--- config.mk ---
export PLATFORM = ihp-sg13g2
export DESIGN_NAME = pc_fetch_unit
export DESIGN_NICKNAME = d
export VERILOG_FILES = /design/src/rtl/pc_fetch_unit.sv
export SDC_FILE = /design/constraint.sdc
export NUM_CORES = 1
export LEC_CHECK = 0
export ABC_AREA = 1
export BUFFER_PORTS_ARGS = -buffer_cell sg13g2_buf_2
export CORE_MARGIN = 18
export CORE_UTILIZATION = 30
export CTS_BUF_LIST = sg13g2_buf_4
export CTS_CLUSTER_DIAMETER = 100
export DETAILED_ROUTE_END_ITERATION = 16
export PLACE_DENSITY = 0.61
export SKIP_LAST_GASP = 1
export SLEW_MARGIN = 5
export SYNTH_ARGS = -nofsm -noshare
export SYNTH_HDL_FRONTEND = slang
export SYNTH_SLANG_ARGS = --single-unit
--- constraint.sdc ---
create_clock -name clk -period 1.3 [get_ports clk]
set_input_delay 0.26 -clock clk [delete_from_list [all_inputs] [get_ports clk]]
set_output_delay 0.26 -clock clk [all_outputs]
set_load 0.005 [all_outputs]
--- src/rtl/pc_fetch_unit.sv ---
`default_nettype none
`timescale 1ns/1ps
// +--------------------------------------------------------------------------+
// | pc_fetch_unit: fetch PC, 1-cycle sync imem, branch/stall/halt, decode IF  |
// | Rev 1.0                                                                   |
// +--------------------------------------------------------------------------+
module pc_fetch_unit #(
  parameter int                  PC_WIDTH    = 16,
  parameter int                  INST_WIDTH  = 16,
  parameter logic [PC_WIDTH-1:0] RESET_PC    = '0,
  parameter int                  PC_STEP     = 2,
  parameter bit                  USE_EXT_INC = 1'b1
) (
  input  logic                  clk,
  input  logic                  reset,
  output logic [PC_WIDTH-1:0]   pc_out,
  input  logic [PC_WIDTH-1:0]   inc_pc,
  input  logic                  branch_en,
  input  logic [PC_WIDTH-1:0]   branch_target,
  input  logic                  halt,
  output logic [PC_WIDTH-1:0]   imem_addr,
  input  logic [INST_WIDTH-1:0] imem_rdata,
  output logic [INST_WIDTH-1:0] inst_out,
  output logic [PC_WIDTH-1:0]   inst_pc,
  output logic                  inst_valid,
  input  logic                  dec_ready,
  output logic                  halted
);

  typedef enum logic [1:0] {
    S_BOOT = 2'd0,
    S_RUN  = 2'd1,
    S_HALT = 2'd2
  } state_t;

  state_t                state_q, state_d;
  logic [PC_WIDTH-1:0]   pc_q, pc_d;
  logic [PC_WIDTH-1:0]   req_pc_q, req_pc_d;
  logic                  req_valid_q, req_valid_d;
  logic                  w_stall;
  logic [PC_WIDTH-1:0]   w_nxt_pc;

  generate
    if (USE_EXT_INC) begin : g_ext_inc
      assign w_nxt_pc = inc_pc;
    end else begin : g_int_inc
      logic w_unused_inc_pc;
      assign w_unused_inc_pc = ^inc_pc;
      assign w_nxt_pc        = pc_q + PC_WIDTH'(PC_STEP);
    end
  endgenerate

  assign w_stall    = req_valid_q && !dec_ready;
  // While stalled, re-read the held address so imem_rdata keeps the held word.
  assign imem_addr  = w_stall ? req_pc_q : pc_q;
  assign pc_out     = pc_q;
  assign inst_pc    = req_pc_q;
  assign inst_valid = req_valid_q;
  assign inst_out   = imem_rdata;
  assign halted     = (state_q == S_HALT) && !req_valid_q;

  always_comb begin
    pc_d        = pc_q;
    req_pc_d    = req_pc_q;
    req_valid_d = req_valid_q;
    state_d     = state_q;
    if (branch_en) begin
      pc_d        = branch_target;
      req_valid_d = 1'b0;
      state_d     = S_RUN;
    end else if (w_stall) begin
      // hold everything until decode takes the presented instruction
    end else if (halt) begin
      req_valid_d = 1'b0;
      state_d     = S_HALT;
    end else begin
      req_pc_d    = pc_q;
      req_valid_d = 1'b1;
      pc_d        = w_nxt_pc;
      state_d     = S_RUN;
    end
  end

  always_ff @(posedge clk) begin
    if (reset) begin
      pc_q        <= RESET_PC;
      req_pc_q    <= '0;
      req_valid_q <= 1'b0;
      state_q     <= S_BOOT;
    end else begin
      pc_q        <= pc_d;
      req_pc_q    <= req_pc_d;
      req_valid_q <= req_valid_d;
      state_q     <= state_d;
    end
  end

endmodule
`default_nettype wire

==> results of run 1 <==
==> logic make-up (layout without fill, tap and decap cells) <==
family,count (synthesis),after routing
DFF,35,35
other,1,35
AOI/OAI and AO/OA,34,34
buffers and inverters,70,171
and+or+nand+nor,155,155
==> through the flow <==
stage / util, % / total power [mW]
2_1_floorplan: - / 1.781
3_5_place_dp: 38.61 / 1.946
4_1_cts: 39.91 / 2.473
6_report: 40.58 / 2.454
3_3_place_gp: 38.61 / 1.944
5_1_grt: 40.58 / 2.584
==> path summary, 6_finish.rpt <==
path / from / to / cells after the start
max: inst_valid / imem_addr[8] / 6
min: reset / inst_pc[13] / 2
max reg2reg: inst_valid / inst_pc[8] / 7
min reg2reg: inst_pc[15] / inst_pc[15] / 2
==> cells in the final DEF (no fill, tap or decap) <==
cell type  netlist  routed
nor2_1          68      67
a21oi_1         33      33
inv_1           35      40
tiehi            1      35
nor2b_1         17      17
buf_1           25      27
nand3_1         16      16
nand2_2          4       4
inv_2            3       3
buf_8            2       2
buf_4            2      11
nor2_2           0       1
dfrbpq_1        35      34
o21ai_1          1       1
nand2_1         33      33
dfrbpq_2         0       1
buf_2            3      88
nor3_1          17      17
==> flip-flops by register name, indices dropped and copies added, names as in the netlist <==
register,cells
inst_pc,16
pc_out,16
state_q,2
inst_valid,1
==> timing repair <==
item | CTS | global route
endpoints found under the setup margin | 0 | 10
gates resized for setup | 0 | 6
endpoints found under the hold margin | 0 | 0
setup buffers | 0 | 7
==> cell type report <==
class                   count  area [µm²]  share of cell area, %
tie cells                  35       254.0                  5.128
repair buffers            119        1071                  21.61
flip-flops and latches     35        1716                  34.65
clock buffers               9       130.6                  2.637
multi-input cells         189        1542                  31.14
clock inverters             5       27.22                 0.5495
inverters                  38       212.3                  4.286
==> power by group through the flow <==
stage	registers, mW	logic (mW)	clock network [mW]
floorplan	1.59	0.196	0
global placement	1.59	0.351	0
detailed placement	1.59	0.353	0
CTS	1.58	0.355	0.542
global route	1.58	0.402	0.598
finish	1.58	0.354	0.522
==> metal layers <==
metal / global-route usage [%] / vias to the layer above / share of wire, %
Metal1: - / 1153 / -
Metal2: 14.36 / 816 / 57
Metal3: 8.447 / 17 / 41
Metal4: 0.1915 / 0 / 1.3
Metal5: 0 / - / 0
==> impl_metrics.ini, run 1 <==
[floorplanning]
fp-row-count = 29
ios = 119
die_h_um = 147.9
core_area_um2 = 12210
die-area_um2 = 21880
initial_core_util_pct = 30.78
taps = 0
die_x_um = 147.9

[logic_synthesis]
muxShareOfSynthArea_pct = 0
synth-seq-cells = 35
synthTopCellsByCount = nor2_1, dfrbpq_1, inv_1
yosys.area.top_type_share_pct = 45.63
synth.avg_cell_area_um2 = 12.74
synth_xor_area_share_pct = 0
synth_compound_area_share_pct = 8.209
synth-simple-area-share_pct = 32.74
synth_comb_area_leader = simple AND/OR/NAND/NOR gates
syn_inst = 295
synthTopCellsByArea = dfrbpq_1, nor2_1, a21oi_1, nand2_1, inv_1
ys_seq_area_share_pct = 45.63
synthDistinctLibCells = 16
yosys_warnings = 1
synth_area_um2 = 3758
synth_top_area_cell = dfrbpq_1
yosysMostFrequentCell = nor2_1
synth_flop_cell = dfrbpq_1

[setup_path]
crit_chain = nand2_2 > buf_8 > buf_4 > nor2_1 > a21oi_1 > buf_2
critPathMaxFanout = 8
cp_data_arrival_time_ns = 0.96
r2r_slack_ns = 0.26
end_kind = output pin
cp-start-kind = flip-flop
slowest_stage = dfrbpq_2
cp.required_ns = 1.04
crit_buf_inv = 3
cpPeakStageDelay_ns = 0.20
path_delay_family = buffers and inverters
path_class = flip-flop to output pin

[detailed_routing]
dr.pass1.iters = 4
wl_metal4_um = 109
wirelength_um = 8701
viasPerCell = 4.619
wl_per_cell_um = 20.23
drt-initial-drc-count = 72
via_count = 1986
drc = 0
antenna_left = 0
route.metal3.wl_um = 3589
wirelength_metal2_um = 5001

[sta]
fin_tns_setup_ns = 0
period_needed_ns = 1.217
drv_slew = 0
setup_viol = 0
max_freq_mhz = 821.5
relSlewSlack_pct = 93.96
post-route-worst-setup-slack_ns = 0.08265
whs_ns = 0.2017
finalHoldViolCount = 0
rsz0062_at_grt = false
tightest_slew_ns = 0.1514
period_share_pct = 93.64
finClkSkew_ns = 0.006289
drv_fanout = 0

[pwr]
p_sw_uw = 472.3
combPwrFrac_pct = 14.4
ir_worst_vdd_mv = 7.966
power.leakage_nw = 466.9
clkPwrFrac_pct = 21.3
power_density_nw_per_um2 = 495.4
seqPwrFrac_pct = 64.3
p_int_mw = 1.981
netSwitchingFraction_pct = 19.25

[final_layout]
drive_gt1_share_pct = 25.58
syn_to_final_growth_pct = 31.82
n_fill_cell = 829
fin_cells = 430
postLayoutCellArea_um2 = 4953
fin_nets = 480
n_antenna_cell = 0

[clock_tree]
clockBufferDepth = 2
clk_pin_slew_ns = 0.04
cts_root_buf = buf_4
htreeDepth = 3
cts_buffers = 9
clock_sinks = 35
hold_buffers = 0
clk_latency_ns = 0.23
cts_tree = done

[place]
place_congestion = 0.5103
place_area_um2 = 4714
dp.cells = 409
place_ws_ns = 0.1350
dp_hpwl_um = 7287
numPortBuffers = 86

[grt]
grt_pass1_wl_um = 13350
grtUsageTotal_pct = 5.566
grt_pass1_vias = 2145
antenna_found_initial = 0
grt_max_degree = 9
grt_overflow = 0

[status]
status = finished, final reports clean

[run]
maxCapViolCount = 0

[min_path]
min_path_type = input pin to flip-flop
Note: power is estimated with default switching activity, not from simulation.
==> inputs of run 2 (changes only) <==
--- a/config.mk
+++ b/config.mk
@@ -7,7 +7,7 @@
 export LEC_CHECK = 0
 export ABC_AREA = 1
 export BUFFER_PORTS_ARGS = -buffer_cell sg13g2_buf_2
-export CORE_MARGIN = 18
+export CORE_MARGIN = 24
 export CORE_UTILIZATION = 30
 export CTS_BUF_LIST = sg13g2_buf_4
 export CTS_CLUSTER_DIAMETER = 100
==> run 2 against run 1 <==
Net effect: die area increased by 17%; non-clock buffer count fell by 4; clock power shrank 2%; via count is 1.7% higher; highest routed layer unchanged; combinational power is essentially flat; critical path depth is the same; final cell count fell by 0.93%; largest cell class unchanged; total power down 0.42%; core utilization rose by 0.73 points; flip-flop and latch count stayed put; global-route usage down 0.65 points.
==> impl_metrics.ini, run 2 (synthesis results as in run 1) <==
[clock_tree]
cts_buffers = 9
clk_latency_ns = 0.22
clk_pin_slew_ns = 0.04
htreeDepth = 3
hold_buffers = 0
cts_root_buf = buf_4
cts_tree = done
clockBufferDepth = 2
clock_sinks = 35

[detailed_routing]
drc = 0
viasPerCell = 4.742
via_count = 2020
antenna_left = 0
drt-initial-drc-count = 97
wl_per_cell_um = 21.25
dr.pass1.iters = 4
wirelength_um = 9052

[sta]
setup_viol = 0
period_share_pct = 90.08
rsz0062_at_grt = false
finClkSkew_ns = 0.005762
drv_fanout = 0
fin_tns_setup_ns = 0
max_freq_mhz = 853.9
tightest_slew_ns = 0.1541
drv_slew = 0
finalHoldViolCount = 0
period_needed_ns = 1.171
relSlewSlack_pct = 93.86

[min_path]
hold_path.startpoint = reset
min_path_type = input pin to flip-flop
hold_depth = 2
worst_hold_path.endpoint = state_q[0]

[setup_path]
cp.required_ns = 1.04
path_class = flip-flop to output pin
r2r-end = pc_out[12]
cpMostUsedCell = buf_2
cp_data_arrival_time_ns = 0.91
reg2regPathDepth = 7
cp-start-kind = flip-flop
end_kind = output pin
cpPeakStageDelay_ns = 0.20
crit_chain = nand2_2 > buf_4 > buf_2 > nor2_1 > a21oi_1 > buf_2
regToRegStartpoint = inst_valid
r2r_slack_ns = 0.36
slowest_stage = dfrbpq_2
critPathMaxFanout = 8

[floorplanning]
taps = 0
initial_core_util_pct = 31.74
die-area_um2 = 25570
core_area_um2 = 11840
fp-row-count = 28
die_x_um = 159.9
die_h_um = 159.9
ios = 119

[run]
maxCapViolCount = 0

[grt]
grtUsageTotal_pct = 4.913
grt_pass1_wl_um = 13770
grt_max_degree = 9
antenna_found_initial = 0
grt_overflow = 0
grt_pass1_vias = 2148

[final_layout]
syn_to_final_growth_pct = 30.13
n_antenna_cell = 0
fin_nets = 476
final_common_cell = buf_2
postLayoutCellArea_um2 = 4890
drive_gt1_share_pct = 25.35
final_cell_mix = buf_2, nor2_1, inv_1

[place]
place_congestion = 0.5194
numPortBuffers = 86
place_area_um2 = 4714
dp_hpwl_um = 7799

[pwr]
power_density_nw_per_um2 = 499.8
ir_worst_vdd_mv = 6.678
power.leakage_nw = 446.5

[status]
status = finished, final reports clean
[run 2: worst max-delay path, delay by kind of cell, from the launching register on]
kind	cells	cell delay (ns)
flops	1	0.20
buf+inv	3	0.31
compound gates	1	0.04
simple gates	2	0.14
[run 2: per-stage QoR]
step	instances	worst slack [ns]	util (%)	hold slack (ns)	total power, mW
6_report	426	0.1290	41.31	0.2064	2.444
3_3_place_gp	411	0.1830	39.82	0.3131	1.948
3_5_place_dp	411	0.1526	39.82	0.3167	1.952
2_1_floorplan	329	0.3784	-	0.3028	1.781
4_1_cts	425	0.02602	41.16	0.1929	2.467
5_1_grt	426	0.02354	41.31	0.1906	2.573
[run 2: repair_timing]
item,CTS,global route
setup buffers,0,1
endpoints found under the setup margin,0,11
gates resized for setup,0,4
[run 2: how the worst max path moves through the flow]
stage | from | end | slack (ns) | cells after the start
6_report | inst_valid | imem_addr[13] | 0.13 | 6
5_1_grt | inst_valid | imem_addr[13] | 0.02 | 6
2_1_floorplan | dec_ready | pc_out[10] | 0.38 | 8
3_3_place_gp | dec_ready | imem_addr[6] | 0.18 | 8
4_1_cts | inst_valid | imem_addr[6] | 0.03 | 6
3_5_place_dp | dec_ready | imem_addr[6] | 0.15 | 8
[run 2: where the power goes]
group,internal (mW),switching [mW]
sequential,1.54,0.0357
clock,0.265,0.249
combinational,0.172,0.181
[run 2: layout make-up]
class	count	area, µm²
Timing Repair Buffer	115	1011
Tie cell	35	254.0
Sequential cell	35	1716
Clock buffer	9	130.6
Clock inverter	5	27.22
Multi-Input combinational cell	189	1539
Fill cell	805	6947
Inverter	38	212.3
[run 2: routing by layer]
layer	wire length [µm]	part of all wire, %	global-route usage [%]	vias up
Metal5	0	0	0	-
Metal4	192	2.1	0.08734	0
Metal3	3836	42	7.370	33
Metal2	5023	55	12.82	841
Metal1	-	-	-	1146
==> inputs of run 3 (changes only) <==
--- a/config.mk
+++ b/config.mk
@@ -6,7 +6,7 @@
 export NUM_CORES = 1
 export LEC_CHECK = 0
 export ABC_AREA = 1
-export BUFFER_PORTS_ARGS = -buffer_cell sg13g2_buf_2
+export BUFFER_PORTS_ARGS = -buffer_cell sg13g2_buf_4
 export CORE_MARGIN = 24
 export CORE_UTILIZATION = 30
 export CTS_BUF_LIST = sg13g2_buf_4
==> run 3 against run 2 <==
Net effect: critical path depth decreased by 1; die area unchanged; clock skew decreased by 0.0031 ns; sequential share of layout area down 3.2 points; maximum frequency shrank 3.5%; critical path type unchanged; via count is 3.1% higher.
==> impl_metrics.ini, run 3 (synthesis results as in run 1) <==
[sta]
period_share_pct = 93.38
whs_ns = 0.1773
max_freq_mhz = 823.8
drv_slew = 0
relSlewSlack_pct = 93.72
finClkSkew_ns = 0.002668
period_needed_ns = 1.214
tightest_slew_ns = 0.1575
finalHoldViolCount = 0
drv_fanout = 0
rsz0062_at_grt = true
setup_viol = 0

[final_layout]
syn_to_final_growth_pct = 43.07
n_antenna_cell = 0
ff_latch_area_um2 = 1716
final_cell_mix = buf_4, nor2_1, inv_1
fin_nets = 476
final_util_pct = 45.42
drive_gt1_share_pct = 25.35
fin_cells = 426
postLayoutCellArea_um2 = 5376
n_fill_cell = 748
final_common_cell = buf_4
multi_input_area_um2 = 1539

[clock_tree]
clock_sinks = 35
cts_buffers = 9
clockBufferDepth = 2
clk_latency_ns = 0.23
cts_tree = done
hold_buffers = 0
cts_root_buf = buf_4
clk_pin_slew_ns = 0.04
htreeDepth = 3

[setup_path]
path_class = flip-flop to output pin
crit_chain = nand2_2 > buf_8 > buf_2 > a21oi_1 > buf_4
cp-startpoint = inst_valid
slowest_stage = dfrbpq_2
cpPeakStageDelay_ns = 0.20
regToRegStartpoint = inst_valid
cp.required_ns = 1.04
reg2regPathDepth = 7
r2r_slack_ns = 0.34
cp-start-kind = flip-flop
cp_data_arrival_time_ns = 0.95
end_kind = output pin
r2r-end = pc_out[5]
critPathMaxFanout = 8

[floorplanning]
die-area_um2 = 25570
initial_core_util_pct = 31.74
die_x_um = 159.9
die_h_um = 159.9
core_area_um2 = 11840
taps = 0
ios = 119
fp-row-count = 28

[detailed_routing]
antenna_left = 0
dr.pass1.iters = 4
drc = 0
wirelength_um = 9323
wl_per_cell_um = 21.88
via_count = 2083
viasPerCell = 4.890
drt-initial-drc-count = 83

[pwr]
seqPwrFrac_pct = 62.3
p_int_mw = 2.051
power_density_nw_per_um2 = 471.7
ir_worst_vdd_mv = 4.970
combPwrFrac_pct = 17.0
clkPwrFrac_pct = 20.6
power.leakage_nw = 435.1
p_sw_uw = 484.2
finalPower_mw = 2.536
netSwitchingFraction_pct = 19.09

[place]
dp.cells = 410
numPortBuffers = 86
place_congestion = 0.5140
dp_hpwl_um = 7944
place_area_um2 = 5198

[status]
status = finished, final reports clean

[grt]
grt_max_degree = 9
grt_overflow = 0
grtUsageTotal_pct = 5.170
antenna_found_initial = 0
grt_pass1_wl_um = 14350
grt_pass1_vias = 2192

[min_path]
min_path_type = input pin to flip-flop
hold_depth = 2
worst_hold_path.endpoint = inst_pc[13]
hold_path.startpoint = reset

[run]
maxCapViolCount = 0
==> run 3: cell type report <==
type	count	area share (%)
Timing Repair Buffer	115	27.84
Sequential cell	35	31.93
Multi-Input combinational cell	189	28.62
Tie cell	35	4.725
Clock buffer	9	2.430
Clock inverter	5	0.5062
Inverter	38	3.949
==> run 3: critical path, delay by kind of cell, from the launching register on <==
family,cells,cell delay (ns)
AO/OA/AOI/OAI,1,0.10
buffers and inverters,3,0.32
flip-flops,1,0.20
AND/OR/NAND/NOR,1,0.10
==> run 3: stage by stage <==
| step | worst slack [ns] | setup TNS (ns) |
|---|---|---|
| after floorplan | 0.3784 | 0 |
| after global placement | 0.1635 | 0 |
| after detailed placement | 0.1530 | 0 |
| after CTS | 0.01614 | 0 |
| after global routing | -0.001056 | -0.001056 |
| final | 0.08607 | 0 |
==> run 3: power groups by stage <==
stage | Sequential [mW] | Combinational [mW] | Clock (mW)
after global placement | 1.60 | 0.433 | 0
after global routing | 1.59 | 0.486 | 0.595
after floorplan | 1.59 | 0.196 | 0
final | 1.58 | 0.432 | 0.524
after CTS | 1.58 | 0.439 | 0.535
after detailed placement | 1.60 | 0.437 | 0
==> run 3: worst max path at each step <==
stage / to / slack [ns]
detailed placement: imem_addr[13] / 0.15
floorplan: pc_out[10] / 0.38
CTS: imem_addr[12] / 0.02
global route: imem_addr[13] / -0.001
global placement: imem_addr[0] / 0.16
finish: imem_addr[9] / 0.09
==> run 3: repair_timing <==
action	in CTS	in global routing
gates resized for setup	0	3
setup endpoints to repair	0	11
endpoints found under the hold margin	0	0
setup buffers	0	2
==> run 3: routing by layer <==
metal   wire (µm)  share of wire (%)  track usage (%)
Metal2       5053                 54            13.08
Metal3       4029                 43            7.857
Metal4        239                2.6           0.3668
Metal5          0                  0                0
